This design was run with modified .lib files in place of the original ASAP7 PDK's. Gate delays, capacitances and power were changed (see the excerpt below), so these are not the results of the original ASAP7. The PDK's .lef, .gds and wire RC files are unchanged.

File: config.mk
export PLATFORM = asap7
export DESIGN_NAME = ws2812_frame_tx
export DESIGN_NICKNAME = d
export VERILOG_FILES = /design/src/rtl/ws2812_frame_tx.sv
export SDC_FILE = /design/constraint.sdc
export NUM_CORES = 2
export LEC_CHECK = 0
export BUFFER_PORTS_ARGS = -buffer_cell BUFx2_ASAP7_75t_R
export CORE_ASPECT_RATIO = 0.5
export CORE_MARGIN = 2.5
export CORE_UTILIZATION = 40
export CORNER = TC
export DETAILED_ROUTE_END_ITERATION = 12
export MAX_ROUTING_LAYER = M5
export PLACE_DENSITY = 0.6
export SETUP_SLACK_MARGIN = 20.0
export SYNTH_ARGS = -nofsm -noshare
export SYNTH_HDL_FRONTEND = slang
export SYNTH_SLANG_ARGS = --single-unit
export TC_NLDM_LIB_FILES = /design/modified/asap7sc7p5t_AO_RVT_TT_nldm_211120.lib /design/modified/asap7sc7p5t_INVBUF_RVT_TT_nldm_220122.lib /design/modified/asap7sc7p5t_OA_RVT_TT_nldm_211120.lib /design/modified/asap7sc7p5t_SIMPLE_RVT_TT_nldm_211120.lib /design/modified/asap7sc7p5t_SEQ_RVT_TT_nldm_220123.lib
File: constraint.sdc
# times in ps, capacitances in fF
create_clock -name sys_clk -period 660 [get_ports sys_clk]
set_input_delay 66 -clock sys_clk [delete_from_list [all_inputs] [get_ports sys_clk]]
set_output_delay 66 -clock sys_clk [all_outputs]
set_load 2 [all_outputs]
File: src/rtl/ws2812_frame_tx.sv
// ---------------------------------------------------------------------------
// ws2812_frame_tx
//
// Serialises one frame of NUM_LED 24-bit pixels onto a WS2812-style single
// wire LED data line. A start request in IDLE snapshots the whole pixel bus,
// the pixels are then sent pixel 0 first, each word MSB first, using
// pulse-width coding (T0H / T1H high cycles out of T_BIT), followed by a
// T_RES-cycle low latch gap and a one-cycle done pulse.
//
// Ports:
//   sys_clk        system clock
//   sys_rst        synchronous active-high reset
//   start          frame request, only honoured in IDLE
//   pic_flattened  pixel i at bits [(i+1)*24-1 : i*24]
//   busy           high while a frame or its latch gap is in progress
//   done           one-cycle pulse in the first IDLE cycle after the gap
//   led_dout       registered serial data line
// ---------------------------------------------------------------------------
module ws2812_frame_tx #(
    parameter int NUM_LED = 64,
    parameter int T_BIT   = 60,
    parameter int T0H     = 15,
    parameter int T1H     = 45,
    parameter int T_RES   = 15000
) (
    input  logic                   sys_clk,
    input  logic                   sys_rst,
    input  logic                   start,
    input  logic [24*NUM_LED-1:0]  pic_flattened,
    output logic                   busy,
    output logic                   done,
    output logic                   led_dout
);

    localparam int LW = (NUM_LED > 1) ? $clog2(NUM_LED) : 1;
    localparam int CW = $clog2(T_BIT);
    localparam int BW = 5;
    localparam int RW = (T_RES > 1) ? $clog2(T_RES) : 1;

    localparam logic [CW-1:0] CYC_LAST = CW'(T_BIT - 1);
    localparam logic [CW-1:0] T0H_C    = CW'(T0H);
    localparam logic [CW-1:0] T1H_C    = CW'(T1H);
    localparam logic [BW-1:0] BIT_LAST = 5'd23;
    localparam logic [LW-1:0] LED_LAST = LW'(NUM_LED - 1);
    localparam logic [RW-1:0] RES_LAST = RW'(T_RES - 1);

    typedef enum logic [1:0] {
        ST_IDLE  = 2'd0,
        ST_SEND  = 2'd1,
        ST_LATCH = 2'd2
    } state_t;

    state_t                    state_r, state_s;
    logic [LW-1:0]             cnt_led_r, cnt_led_s;
    logic [BW-1:0]             cnt_bit_r, cnt_bit_s;
    logic [CW-1:0]             cnt_cyc_r, cnt_cyc_s;
    logic [RW-1:0]             cnt_res_r, cnt_res_s;
    logic [NUM_LED-1:0][23:0]  shadow_r;
    logic [NUM_LED-1:0][23:0]  pic_s;
    logic                      shadow_load_s;
    logic                      nbit_s;
    logic                      led_s;
    logic                      busy_s;
    logic                      done_s;
    logic                      led_dout_r;
    logic                      busy_r;
    logic                      done_r;

    // Pixel-indexed view of the flat input bus.
    assign pic_s = pic_flattened;

    // Next-state, counter and output decode; outputs are computed for the
    // next cycle so that the registered line matches the counters it follows.
    always_comb begin
        state_s       = state_r;
        cnt_led_s     = cnt_led_r;
        cnt_bit_s     = cnt_bit_r;
        cnt_cyc_s     = cnt_cyc_r;
        cnt_res_s     = cnt_res_r;
        shadow_load_s = 1'b0;
        nbit_s        = 1'b0;
        busy_s        = 1'b0;
        done_s        = 1'b0;
        led_s         = 1'b0;

        case (state_r)
            ST_IDLE: begin
                if (start) begin
                    state_s       = ST_SEND;
                    cnt_led_s     = '0;
                    cnt_bit_s     = '0;
                    cnt_cyc_s     = '0;
                    shadow_load_s = 1'b1;
                    busy_s        = 1'b1;
                    // Shadow is loaded on this same edge, so take the first
                    // bit straight from the bus.
                    nbit_s        = pic_s[0][23];
                end else begin
                    state_s = ST_IDLE;
                end
            end
            ST_SEND: begin
                busy_s = 1'b1;
                if (cnt_cyc_r == CYC_LAST) begin
                    cnt_cyc_s = '0;
                    if (cnt_bit_r == BIT_LAST) begin
                        cnt_bit_s = '0;
                        if (cnt_led_r == LED_LAST) begin
                            state_s   = ST_LATCH;
                            cnt_led_s = '0;
                            cnt_res_s = '0;
                        end else begin
                            cnt_led_s = cnt_led_r + LW'(1);
                        end
                    end else begin
                        cnt_bit_s = cnt_bit_r + BW'(1);
                    end
                end else begin
                    cnt_cyc_s = cnt_cyc_r + CW'(1);
                end
                nbit_s = shadow_r[cnt_led_s][BIT_LAST - cnt_bit_s];
            end
            ST_LATCH: begin
                busy_s = 1'b1;
                if (cnt_res_r == RES_LAST) begin
                    state_s   = ST_IDLE;
                    cnt_res_s = '0;
                    busy_s    = 1'b0;
                    done_s    = 1'b1;
                end else begin
                    cnt_res_s = cnt_res_r + RW'(1);
                end
            end
            default: begin
                state_s = ST_IDLE;
            end
        endcase

        // High phase of the bit occupies the first T0H/T1H cycles of its slot.
        if (state_s == ST_SEND) begin
            led_s = (cnt_cyc_s < (nbit_s ? T1H_C : T0H_C));
        end else begin
            led_s = 1'b0;
        end
    end

    // State, counters, frame snapshot and registered outputs.
    always_ff @(posedge sys_clk) begin
        if (sys_rst) begin
            state_r    <= ST_IDLE;
            cnt_led_r  <= '0;
            cnt_bit_r  <= '0;
            cnt_cyc_r  <= '0;
            cnt_res_r  <= '0;
            shadow_r   <= '0;
            led_dout_r <= 1'b0;
            busy_r     <= 1'b0;
            done_r     <= 1'b0;
        end else begin
            state_r    <= state_s;
            cnt_led_r  <= cnt_led_s;
            cnt_bit_r  <= cnt_bit_s;
            cnt_cyc_r  <= cnt_cyc_s;
            cnt_res_r  <= cnt_res_s;
            led_dout_r <= led_s;
            busy_r     <= busy_s;
            done_r     <= done_s;
            if (shadow_load_s) begin
                shadow_r <= pic_s;
            end
        end
    end

    assign led_dout = led_dout_r;
    assign busy     = busy_r;
    assign done     = done_r;

endmodule

File: asap7_excerpts/config.mk
# Excerpt of asap7/config.mk
# A value set with ?= is a default, which the design's own settings replace.
export DONT_USE_CELLS          = *x1p*_ASAP7* *xp*_ASAP7*
export DONT_USE_CELLS          += SDF* ICG*
export MIN_ROUTING_LAYER       ?= M2
export MIN_CLK_ROUTING_LAYER   ?= M4
export MAX_ROUTING_LAYER       ?= M7
File: asap7_excerpts/tech.lef
# Excerpt of asap7/lef/asap7_tech_1x_201209.lef
LAYER M2
  TYPE ROUTING ;
  DIRECTION HORIZONTAL ;
  WIDTH 0.018 ;
  PITCH 0.045 0.036 ;
END M2
LAYER M3
  TYPE ROUTING ;
  DIRECTION VERTICAL ;
  PITCH 0.036 ;
  WIDTH 0.018 ;
END M3
LAYER M4
  TYPE ROUTING ;
  DIRECTION HORIZONTAL ;
  PITCH 0.048 ;
  WIDTH 0.024 ;
END M4
LAYER M5
  TYPE ROUTING ;
  DIRECTION VERTICAL ;
  PITCH 0.048 ;
  WIDTH 0.024 ;
END M5
LAYER M6
  TYPE ROUTING ;
  DIRECTION HORIZONTAL ;
  PITCH 0.064 ;
  WIDTH 0.032 ;
END M6
LAYER M7
  TYPE ROUTING ;
  DIRECTION VERTICAL ;
  PITCH 0.064 ;
  WIDTH 0.032 ;
  TYPE ROUTING ;
  DIRECTION VERTICAL ;
END M7
# Excerpt of asap7/lef/asap7sc7p5t_28_R_1x_220121a.lef
SITE asap7sc7p5t
  CLASS CORE ;
  SIZE 0.054 BY 0.270 ;
END asap7sc7p5t
File: asap7_excerpts/setRC.tcl
# Excerpt of asap7/setRC.tcl
# Resistance in kohm and capacitance in fF, per um of wire. Final timing uses extracted values instead.
set_layer_rc -layer M2 -resistance 4.62311E-02 -capacitance 1.84542E-01
set_layer_rc -layer M3 -resistance 3.63251E-02 -capacitance 1.53955E-01
set_layer_rc -layer M4 -resistance 2.03083E-02 -capacitance 1.89434E-01
set_layer_rc -layer M5 -resistance 1.93005E-02 -capacitance 1.71593E-01
set_layer_rc -layer M6 -resistance 1.18619E-02 -capacitance 1.76146E-01
set_layer_rc -layer M7 -resistance 1.25311E-02 -capacitance 1.47030E-01
set_wire_rc -signal -resistance 3.23151E-02 -capacitance 1.73323E-01
set_wire_rc -clock -resistance 5.13971E-02 -capacitance 1.44549E-01
File: asap7_excerpts/modified/cells.lib
/* modified .lib (not the original values) */
/* Excerpt of the modified library that the flow read. It holds, for a selection of cell families,
   the type with the most total area after synthesis. It also covers part of the worst setup path
   after layout. Delay tables are given for some arcs of that path, cut to the rows and columns near
   its slews and loads. Of an arc's conditions, only those that set its delay on the path are kept.
   The other tables are samples, cut to their first index points. All files have the units and
   conditions of the first. Other cells, attributes and tables are omitted. */
/* /design/modified/asap7sc7p5t_AO_RVT_TT_nldm_211120.lib (modified) */
library (asap7sc7p5t_AO_RVT_TT_nldm_211120) {
  delay_model : table_lookup;
  capacitive_load_unit (1,ff);
  leakage_power_unit : "1pW";
  time_unit : "1ps";
  voltage_unit : "1V";
  input_threshold_pct_fall : 50;
  input_threshold_pct_rise : 50;
  nom_voltage : 0.7;
  output_threshold_pct_fall : 50;
  output_threshold_pct_rise : 50;
  slew_lower_threshold_pct_fall : 10;
  slew_lower_threshold_pct_rise : 10;
  slew_upper_threshold_pct_fall : 90;
  slew_upper_threshold_pct_rise : 90;
  lu_table_template (delay_template_7x7_x1) {
    variable_1 : input_net_transition;
    variable_2 : total_output_net_capacitance;
  }
  cell (AO21x1_ASAP7_75t_R) {
    area : 0.08748;
    leakage_power () {
      value : 46.1065;
    }
    pin (Y) {
      direction : output;
      function : "(A1 * A2) + (B)";
      max_capacitance : 46.08;
    }
    pin (A1) {
      direction : input;
      capacitance : 0.650549;
    }
    pin (A2) {
      direction : input;
      capacitance : 0.666923;
    }
    pin (B) {
      direction : input;
      capacitance : 0.667762;
    }
  }
  cell (AO32x1_ASAP7_75t_R) {
    area : 0.11664;
    pin (Y) {
      direction : output;
      function : "(A1 * A2 * A3) + (B1 * B2)";
      max_capacitance : 46.08;
      timing () {
        related_pin : "B1";
        timing_sense : positive_unate;
        timing_type : combinational;
        when : "(A1 * A2 * !A3 * B2)";
        cell_fall (delay_template_7x7_x1) {
          index_1 ("5, 10, 20");
          index_2 ("0.72, 1.44, 2.88");
          values ( \
            "20.5379, 23.0324, 27.2086", \
            "21.5689, 24.1446, 28.249", \
            "23.698, 26.2074, 30.3852" \
          );
        }
      }
    }
    pin (A1) {
      direction : input;
      capacitance : 0.587807;
    }
    pin (A2) {
      direction : input;
      capacitance : 0.48774;
    }
    pin (A3) {
      direction : input;
      capacitance : 0.544433;
    }
    pin (B1) {
      direction : input;
      capacitance : 0.51837;
    }
    pin (B2) {
      direction : input;
      capacitance : 0.469326;
    }
  }
}
/* /design/modified/asap7sc7p5t_INVBUF_RVT_TT_nldm_220122.lib (modified) */
library (asap7sc7p5t_INVBUF_RVT_TT_nldm_211120) {
  lu_table_template (delay_template_7x7_x1) {
    variable_1 : input_net_transition;
    variable_2 : total_output_net_capacitance;
  }
  cell (BUFx2_ASAP7_75t_R) {
    area : 0.0729;
    leakage_power () {
      value : 99.591;
    }
    pin (Y) {
      direction : output;
      function : "A";
      max_capacitance : 92.16;
    }
    pin (A) {
      direction : input;
      capacitance : 0.630449;
    }
  }
  cell (BUFx6f_ASAP7_75t_R) {
    area : 0.1458;
    pin (Y) {
      direction : output;
      function : "A";
      max_capacitance : 184.32;
      timing () {
        related_pin : "A";
        timing_sense : positive_unate;
        timing_type : combinational;
        cell_fall (delay_template_7x7_x1) {
          index_1 ("80, 160");
          index_2 ("46.08, 92.16");
          values ( \
            "54.5458, 76.8144", \
            "65.3799, 87.6623" \
          );
        }
      }
    }
    pin (A) {
      direction : input;
      capacitance : 1.41939;
    }
  }
  cell (INVx1_ASAP7_75t_R) {
    area : 0.04374;
    leakage_power () {
      value : 36.8343;
    }
    pin (Y) {
      direction : output;
      function : "!A";
      max_capacitance : 46.08;
    }
    pin (A) {
      direction : input;
      capacitance : 0.650924;
    }
  }
  cell (INVx2_ASAP7_75t_R) {
    area : 0.05832;
    pin (Y) {
      direction : output;
      function : "!A";
      max_capacitance : 92.16;
      timing () {
        related_pin : "A";
        timing_sense : negative_unate;
        timing_type : combinational;
        cell_rise (delay_template_7x7_x1) {
          index_1 ("20, 40");
          index_2 ("2.88, 5.76");
          values ( \
            "8.44694, 11.8449", \
            "11.4476, 15.8524" \
          );
        }
      }
    }
    pin (A) {
      direction : input;
      capacitance : 1.25245;
    }
  }
}
/* /design/modified/asap7sc7p5t_OA_RVT_TT_nldm_211120.lib (modified) */
library (asap7sc7p5t_OA_RVT_TT_nldm_211120) {
  lu_table_template (delay_template_7x7_x1) {
    variable_1 : input_net_transition;
    variable_2 : total_output_net_capacitance;
  }
  power_lut_template (power_template_7x7_x1) {
    variable_1 : input_transition_time;
    variable_2 : total_output_net_capacitance;
  }
  cell (OA211x2_ASAP7_75t_R) {
    area : 0.11664;
    leakage_power () {
      value : 76.0541;
    }
    pin (Y) {
      direction : output;
      function : "(A1 * B * C) + (A2 * B * C)";
      max_capacitance : 92.16;
      internal_power () {
        related_pin : "C";
        when : "(!A1 * A2 * B)";
        rise_power (power_template_7x7_x1) {
          index_1 ("5, 10, 20");
          index_2 ("1.44, 2.88");
          values ( \
            "0.164206, 0.1696", \
            "0.162486, 0.168001", \
            "0.161261, 0.166353" \
          );
        }
      }
    }
    pin (A1) {
      direction : input;
      capacitance : 0.463687;
    }
    pin (A2) {
      direction : input;
      capacitance : 0.491063;
    }
    pin (B) {
      direction : input;
      capacitance : 0.374121;
    }
    pin (C) {
      direction : input;
      capacitance : 0.384231;
    }
  }
  cell (OA31x2_ASAP7_75t_R) {
    area : 0.2187;
    pin (Y) {
      direction : output;
      function : "(A1 * B1) + (A2 * B1) + (A3 * B1)";
      max_capacitance : 92.16;
      timing () {
        related_pin : "A1";
        timing_sense : positive_unate;
        timing_type : combinational;
        cell_fall (delay_template_7x7_x1) {
          index_1 ("10, 20");
          index_2 ("1.44, 2.88");
          values ( \
            "23.4994, 26.7591", \
            "25.3679, 28.6179" \
          );
        }
      }
    }
    pin (A1) {
      direction : input;
      capacitance : 0.837668;
    }
    pin (A2) {
      direction : input;
      capacitance : 0.842001;
    }
    pin (A3) {
      direction : input;
      capacitance : 1.01046;
    }
    pin (B1) {
      direction : input;
      capacitance : 0.47671;
    }
  }
}
/* /design/modified/asap7sc7p5t_SIMPLE_RVT_TT_nldm_211120.lib (modified) */
library (asap7sc7p5t_SIMPLE_RVT_TT_nldm_211120) {
  lu_table_template (delay_template_7x7_x1) {
    variable_1 : input_net_transition;
    variable_2 : total_output_net_capacitance;
  }
  power_lut_template (power_template_7x7_x1) {
    variable_1 : input_transition_time;
    variable_2 : total_output_net_capacitance;
  }
  cell (AND2x2_ASAP7_75t_R) {
    area : 0.08748;
    leakage_power () {
      value : 56.9187;
    }
    pin (Y) {
      direction : output;
      function : "(A * B)";
      max_capacitance : 92.16;
    }
    pin (A) {
      direction : input;
      capacitance : 0.497826;
    }
    pin (B) {
      direction : input;
      capacitance : 0.542112;
    }
  }
  cell (AND4x1_ASAP7_75t_R) {
    area : 0.10206;
    pin (Y) {
      direction : output;
      function : "(A * B * C * D)";
      max_capacitance : 46.08;
      timing () {
        related_pin : "A";
        timing_sense : positive_unate;
        timing_type : combinational;
        cell_fall (delay_template_7x7_x1) {
          index_1 ("10, 20, 40");
          index_2 ("0.72, 1.44");
          values ( \
            "9.0532, 10.5789", \
            "10.9704, 12.4969", \
            "13.6269, 15.2537" \
          );
        }
      }
    }
    pin (A) {
      direction : input;
      capacitance : 0.612459;
    }
    pin (B) {
      direction : input;
      capacitance : 0.569097;
    }
    pin (C) {
      direction : input;
      capacitance : 0.565783;
    }
    pin (D) {
      direction : input;
      capacitance : 0.584812;
    }
  }
  cell (NAND2x1_ASAP7_75t_R) {
    area : 0.08748;
    leakage_power () {
      value : 34.6695;
    }
    pin (Y) {
      direction : output;
      function : "(!A) + (!B)";
      max_capacitance : 46.08;
      timing () {
        related_pin : "A";
        timing_sense : negative_unate;
        timing_type : combinational;
        cell_rise (delay_template_7x7_x1) {
          index_1 ("5, 10");
          index_2 ("0.72, 1.44, 2.88");
          values ( \
            "5.49986, 7.07089, 10.1351", \
            "6.40902, 8.03162, 11.0856" \
          );
        }
      }
      internal_power () {
        related_pin : "B";
        rise_power (power_template_7x7_x1) {
          index_1 ("5, 10");
          index_2 ("0.72, 1.44, 2.88");
          values ( \
            "0.298598, 0.310476, 0.320097", \
            "0.286851, 0.296157, 0.306922" \
          );
        }
      }
    }
    pin (A) {
      direction : input;
      capacitance : 1.0793;
    }
    pin (B) {
      direction : input;
      capacitance : 1.07946;
    }
  }
  cell (NOR2x1_ASAP7_75t_R) {
    area : 0.08748;
    leakage_power () {
      value : 48.4171;
    }
    pin (Y) {
      direction : output;
      function : "(!A * !B)";
      max_capacitance : 46.08;
      timing () {
        related_pin : "A";
        timing_sense : negative_unate;
        timing_type : combinational;
        cell_rise (delay_template_7x7_x1) {
          index_1 ("5, 10, 20");
          index_2 ("0.72, 1.44, 2.88");
          values ( \
            "5.31779, 6.92535, 10.0923", \
            "6.17932, 7.79957, 10.9829", \
            "7.54718, 9.3501, 12.5506" \
          );
        }
      }
    }
    pin (A) {
      direction : input;
      capacitance : 1.15156;
    }
    pin (B) {
      direction : input;
      capacitance : 1.16976;
    }
  }
  cell (OR2x2_ASAP7_75t_R) {
    area : 0.08748;
    leakage_power () {
      value : 121.651;
    }
    pin (Y) {
      direction : output;
      function : "(A) + (B)";
      max_capacitance : 92.16;
      timing () {
        related_pin : "A";
        timing_sense : positive_unate;
        timing_type : combinational;
        cell_rise (delay_template_7x7_x1) {
          index_1 ("5, 10");
          index_2 ("1.44, 2.88, 5.76");
          values ( \
            "10.4665, 12.3749, 15.789", \
            "11.4644, 13.3819, 16.7975" \
          );
        }
      }
    }
    pin (A) {
      direction : input;
      capacitance : 0.511784;
    }
    pin (B) {
      direction : input;
      capacitance : 0.525972;
    }
  }
  cell (XNOR2x2_ASAP7_75t_R) {
    area : 0.16038;
    leakage_power () {
      value : 108.807;
    }
    pin (Y) {
      direction : output;
      function : "(A * B) + (!A * !B)";
      max_capacitance : 92.16;
      timing () {
        related_pin : "B";
        timing_sense : negative_unate;
        timing_type : combinational;
        when : "!A";
        cell_fall (delay_template_7x7_x1) {
          index_1 ("40, 80");
          index_2 ("46.08, 92.16");
          values ( \
            "77.2103, 125.906", \
            "80.8197, 129.526" \
          );
        }
      }
    }
    pin (A) {
      direction : input;
      capacitance : 1.18664;
    }
    pin (B) {
      direction : input;
      capacitance : 1.14722;
    }
  }
}
/* /design/modified/asap7sc7p5t_SEQ_RVT_TT_nldm_220123.lib (modified) */
library (asap7sc7p5t_SEQ_RVT_TT_nldm_220123) {
  lu_table_template (delay_template_7x7) {
    variable_1 : input_net_transition;
    variable_2 : total_output_net_capacitance;
  }
  power_lut_template (passive_power_template_7x1) {
    variable_1 : input_transition_time;
  }
  cell (DFFHQNx1_ASAP7_75t_R) {
    area : 0.2916;
    leakage_power () {
      value : 192.979;
    }
    pin (QN) {
      direction : output;
      function : "IQN";
      max_capacitance : 46.08;
      timing () {
        related_pin : "CLK";
        timing_sense : non_unate;
        timing_type : rising_edge;
        cell_fall (delay_template_7x7) {
          index_1 ("20, 40");
          index_2 ("2.88, 5.76, 11.52");
          values ( \
            "37.0935, 44.3028, 56.2703", \
            "40.3576, 47.5681, 59.5445" \
          );
        }
      }
    }
    pin (CLK) {
      direction : input;
      capacitance : 0.450999;
      internal_power () {
        when : "(!D * !QN)";
        fall_power (passive_power_template_7x1) {
          index_1 ("5, 10");
          values ( \
            "0.987, 0.981097" \
          );
        }
      }
    }
    pin (D) {
      direction : input;
      capacitance : 0.530881;
    }
    ff (IQN,IQNN) {
      clocked_on : "CLK";
      next_state : "!D";
    }
  }
}
Results with the modified .lib:
# == After elaboration in Yosys (flattened, before gate mapping) ==
# Cells that the tools add are included.
# totals
register_bits,1572
in_bits,1539
out_inout_bits,3
elab_cells,137
# op_classes
n_addsub,5
order_cmp,3
n_eq_ne,11
mux,37
n_bitwise,2
reduce_logical,7
# ops
operator,count
$bmux W24 S6,1
$mux W14,4
$mux W6,8
$pmux W14 S2,1
$mux W24,1
$pmux W6 S2,2
$mux W5,4
$add A14 B1 Y14 const B,1
$eq A14 B14 Y1 const B,1
$add A6 B1 Y6 const B,2
$eq A6 B6 Y1 const B,2
$pmux W5 S2,1
$mux W2,4
$ne A2 B2 Y1 const B,4
$lt A6 B7 Y1 const B,1
$mux W1,7
$lt A5 B6 Y1 const B,1
$lt A6 B6 Y1,1
$pmux W2 S3,1
$add A5 B1 Y5 const B,1
$bmux W1 S5,1
$eq A5 B5 Y1 const B,1
$sub A5 B5 Y5 const A,1
$eq A2 B1 Y1 const B,2
other kinds (9),12

# == Logic depth before layout (Yosys ltp) ==
# depth
ltp_word,12
mapped_depth,17

# == Worst setup path after synthesis ==
# Ideal clock, no wire load.
# synth_path
path_kind,register -> register
start,register cnt_cyc_r[3]
end,register led_dout_r (netlist: led_dout)
setup_time_ps,3.5
arrival_ps,366.5
required_time_ps,656.5
path_slack_ps,290.0
stages_incl_launch_ff,17
path_buffers,4
synth_period_minus_slack_ps,370.0
path_cell_list,DFFHQNx1 BUFx3 INVx1 AND4x1 AND5x2 XNOR2x2 BUFx6f BUFx4f BUFx2 OA211x2 OA33x2 AO21x1 AO21x1 AO21x1 AO211x2 AO32x1 OA31x2
# synth_between
elab_chain_cells,10
word_cells_on_any_way,22
# synth_lines
element,line,text
start: declaration,56,"logic [CW-1:0] cnt_cyc_r, cnt_cyc_s;"
start signal: assignment,163,cnt_cyc_r <= cnt_cyc_s;
$eq A6 B6 Y1,104,if (cnt_cyc_r == CYC_LAST) begin
$mux W6,104,
$mux W6,86,case (state_r)
$bmux W24 S6,121,nbit_s = shadow_r[cnt_led_s][BIT_LAST - cnt_bit_s];
$mux W24 (implied by the code),121,
$bmux W1 S5,121,
$mux W1 (implied by the code),121,
$pmux W1 S2,86,
$mux W6,141,led_s = (cnt_cyc_s < (nbit_s ? T1H_C : T0H_C));
$lt A6 B6 Y1,141,
end signal: assignment,165,led_dout_r <= led_s;
end: declaration,65,logic led_dout_r;
# Parallel ways exist; a longest one is shown, timed or not. The select of a mux whose other input is x is not followed.
# A chain may end at the register's enable or synchronous reset.

# == Final worst setup path ==
# layout_path
start,register cnt_bit_r[4]
end,register led_dout_r (netlist: led_dout)
# layout_between
elab_chain_cells,11
word_cells_on_any_way,22
# layout_lines
element,line,text
start: declaration,55,"logic [BW-1:0] cnt_bit_r, cnt_bit_s;"
start signal: assignment,162,cnt_bit_r <= cnt_bit_s;
branches (longest 11 deep; another with $lt A6 B6 Y1),n/a,
# Several ways; the timed one is not identified. The select of a mux whose other input is x is not followed.

# == Use of the excerpt's cells after synthesis ==
# synth_cells_by_type
cell_type,count,total_area_um2
DFFHQNx1,1572,458.395
OA211x2,2226,259.641
NAND2x1,2358,206.278
BUFx2,2280,166.212
INVx1,721,31.537
AO21x1,191,16.709
AND2x2,52,4.549
OR2x2,32,2.799
AND4x1,21,2.143
XNOR2x2,13,2.085
AO32x1,10,1.166
BUFx6f,8,1.166
NOR2x1,11,0.962
OA31x2,2,0.437
INVx2,1,0.058
other types (23),437,53.800
total,9935,1207.938

# == Slew, load and delay along the final worst setup path ==
# Loads are pin plus wire capacitance. Wire resistance can move a delay away from a plain table lookup.
# layout_path_start
path_kind,register -> register
launch_clk_at_ps,103.3
# layout_arcs
cell_type,arc,edges,input_wire_delay_ps,input_transition_ps,fanout,output_load_fF,cell_delay_ps,out_arrival_ps
DFFHQNx1,CLK->QN,rise->fall,0.0,23.4,8,7.03,47.0,150.3
INVx2,A->Y,fall->rise,1.1,37.4,5,3.50,11.8,163.2
AND3x1,A->Y,rise->rise,0.4,14.4,1,1.17,15.2,178.9
AND5x2,E->Y,rise->rise,0.1,9.6,18,17.81,38.6,217.5
XNOR2x2,B->Y,rise->fall,9.1,61.3,26,52.11,67.8,294.5
BUFx6f,A->Y,fall->fall,15.8,144.1,79,79.96,51.9,362.1
OA211x2,A2->Y,fall->fall,82.2,264.3,1,0.61,73.7,518.0
OA33x2,A2->Y,fall->fall,0.0,17.8,1,0.72,37.9,556.0
AO21x1,A1->Y,fall->fall,0.1,13.8,1,4.89,26.1,582.1
AND4x1,A->Y,fall->fall,2.9,31.8,1,0.61,12.3,597.3
AO221x1,A2->Y,fall->fall,0.0,4.6,1,0.70,21.3,618.6
AO21x1,A2->Y,fall->fall,0.0,8.6,1,0.97,15.3,634.0
AO32x1,B1->Y,fall->fall,0.1,8.4,1,1.07,22.4,656.5
OA31x2,A1->Y,fall->fall,0.1,10.4,1,0.69,21.9,678.5
# layout_path_end
arrival_ps,678.5
required_time_ps,756.8
path_slack_ps,78.3

Results with the modified .lib:
==> flow_metrics.env <==
export IMPL_path_max_fanout=79
export IMPL_avgSynthCellArea_sq_um=0.122
export IMPL_die_x_um=82.7
export IMPL_ant_nets=0
export IMPL_fin_setup_tns_ps=0
export IMPL_synth_area_leaders="DFFHQNx1 38%, OA211x2 21%, NAND2x1 17%, BUFx2 14%, INVx1 2.6%"
export IMPL_post_cts_resized=0
export IMPL_finalCriticalPeriod_ps=582
export IMPL_top_level_ports=1542
export IMPL_drive_above_1_share_pct=58.6
export IMPL_clock_latency_ps=102
export IMPL_vias=101000
export IMPL_vias_per_cell=7.97
export IMPL_criticalPathCategory="reg -> reg"
export IMPL_end_kind="register"
export IMPL_synth_comb_area_leader="compound AO/OA/AOI/OAI gates"
export IMPL_synthAdderAreaFrac_pct=0
export IMPL_power_density_nw_per_um2=6620
export IMPL_r2r_cells=13
export IMPL_grt_pass1_vias=84700
export IMPL_io_buffers=1541
export IMPL_grt_pass1_wl_um=59400
export IMPL_utilization_pct=47.5
export IMPL_wl_per_cell_um=3.57
export IMPL_nets=13700
export IMPL_hp_class="in -> reg"
export IMPL_hpwl_um=33400
export IMPL_cts_buffers=70
export IMPL_ys_ff_latch=1572
export IMPL_ys_warn_count=1
export IMPL_num_antenna_cells=0
export IMPL_critPathArrivalTime_ps=679
export IMPL_core_area_sq_um=3000
export IMPL_dr_pass1_iters=5
export IMPL_grt_max_degree=189
export IMPL_setup_viol_count_final=0
export IMPL_wl_m2_um=15400
export IMPL_cts_sinks=1572
export IMPL_synth_distinct_cells=38
export IMPL_syn_inst=9935
export IMPL_cts_root_buf="BUFx16f"
export IMPL_synth_compound_area_share_pct=26.3
export IMPL_drc=0
export IMPL_outcome="finished with violations"
export IMPL_p_leak_nw=833
export IMPL_yosys_area_top_type_share_pct=37.9
export IMPL_yosys_area_top_type="DFFHQNx1"
export IMPL_routed_wl_um=45300
export IMPL_violations="max-slew violations"
export IMPL_htree_num_levels=3
export IMPL_wl_m4_um=3990
export IMPL_mappedNetlistNets=11500
export IMPL_start_kind="register"
export IMPL_dp_slack_ps=156
export IMPL_dr_wl_m3_um=22200
export IMPL_path_clk_slew_ps=23
export IMPL_grt_ovfl_total=0
export IMPL_die_height_um=43.9
export IMPL_nFillCells=14600
export IMPL_rsz0062_at_grt="no"
export IMPL_worst_pin_slew_ps=475
export IMPL_period_share_pct=88.1
export IMPL_min_path_cells=2
export IMPL_clockBufferDepth=3
export IMPL_grtUsageTotal_pct=18.0
export IMPL_finalHoldViolations=0
export IMPL_cts_tree="done"
export IMPL_row_count=143
export IMPL_drv_cap=0
export IMPL_dieArea_sq_um=3630
export IMPL_slew_violations=257
export IMPL_synth_ff_type="DFFHQNx1"
export IMPL_synth_xor_area_share_pct=0.240
export IMPL_peakVddDrop_uv=3520
export IMPL_synthesis_area_sq_um=1210
export IMPL_max_freq_mhz=1720
export IMPL_yosys_area_share_simple_pct=18.5
export IMPL_relSlewSlack_pct=-48.4
export IMPL_skew_ps=13.3
export IMPL_start_util_pct=40.3
export IMPL_async_reset_ff_share_pct=0
export IMPL_place_congestion=0.671
export IMPL_setup_ws_ps=78.3
export IMPL_first_iter_violations=3656
export IMPL_yosysSeqAreaShare_pct=37.9
export IMPL_required_ps=757
export IMPL_area_growth_syn_to_layout_pct=17.8
## final cells by class
cell class,count,area [sq um],area share [%]
inverters,722,31.6,2.22
flip-flops and latches,1572,458,32.2
multi-input cells,5278,544,38.2
clock buffers,105,36.8,2.59
clock inverters,23,3.89,0.273
well taps,503,14.7,1.03
repair buffers,4468,334,23.5
## cell usage in the layout (no fill, tap or decap), types with 56 or more instances in the layout
cell      instances
DFFHQNx1       1572
NAND2x1        2358
BUFx3            79
BUFx6f           56
BUFx24           79
AO21x1          191
OA33x2          164
OA211x2        2226
BUFx2          4333
INVx1           720
## timing repair
item | CTS | global route
setup buffers | 0 | 0
endpoints found under the hold margin | 1536 | 806
hold buffers | 1977 | 806
## critical path, cell delays in order (launching register included)
cell,delay (ps)
DFFHQNx1,47
INVx2,12
AND3x1,15
AND5x2,39
XNOR2x2,68
BUFx6f,52
OA211x2,74
OA33x2,38
AO21x1,26
AND4x1,12
AO221x1,21
AO21x1,15
AO32x1,22
OA31x2,22
## Yosys cell counts (19+ instances only)
| library cell | instances |
|---|---|
| OA211x2 | 2226 |
| AND4x1 | 21 |
| OA33x2 | 164 |
| OR2x2 | 32 |
| AND2x2 | 52 |
| AO21x1 | 191 |
| BUFx3 | 68 |
| INVx1 | 721 |
| OA21x2 | 19 |
| NAND2x1 | 2358 |
| OR3x1 | 31 |
| AOI21x1 | 39 |
| BUFx2 | 2280 |
| DFFHQNx1 | 1572 |
| OAI21x1 | 30 |
## metal layers
layer	share of wire [%]	global-route usage (%)
M2	34	28.0
M3	49	29.0
M4	8.8	3.99
M5	8.2	6.66
M6	0	-
M7	0	-
## path summary, 6_finish.rpt
check,from,to,slack [ps]
min reg2reg,cnt_res_r[13],cnt_res_r[13],38
max,cnt_bit_r[4],led_dout,78
min,pic_flattened[1184],shadow_r[1184],0.3
max reg2reg,cnt_bit_r[4],led_dout,78
## flip-flops by register name, summed over array words and instances (netlist names)
name / count
done: 1
shadow_r: 1536
cnt_bit_r: 5
cnt_res_r: 14
cnt_led_r: 6
state_r: 2
busy: 1
cnt_cyc_r: 6
led_dout: 1
## report_power, final
part           switching, W  leakage (nW)  total [W]  internal, W
clock               0.00104          45.4    0.00229      0.00124
combinational      0.000626           489    0.00154     0.000910
sequential         0.000226           299    0.00560      0.00537
total               0.00190           833    0.00942      0.00753
## logic make-up (layout without fill, tap and decap cells)
group,Yosys count,after routing
buf+inv,3085,5318
xor+xnor,18,18
simple gates,2541,2541
compound gates,2719,2719
flops,1572,1572
## through the flow
stage	power (W)	instances	hold WS, ps	instance area (sq um)
2_1_floorplan	0.00686	9935	35.4	1210
3_3_place_gp	0.00694	9754	37.2	1180
3_5_place_dp	0.00693	9754	37.7	1180
4_1_cts	0.00931	11900	-27.4	1360
5_1_grt	0.00955	12700	-0.995	1420
6_report	0.00942	12700	0.308	1420
Power figures use the tool's default switching activity.
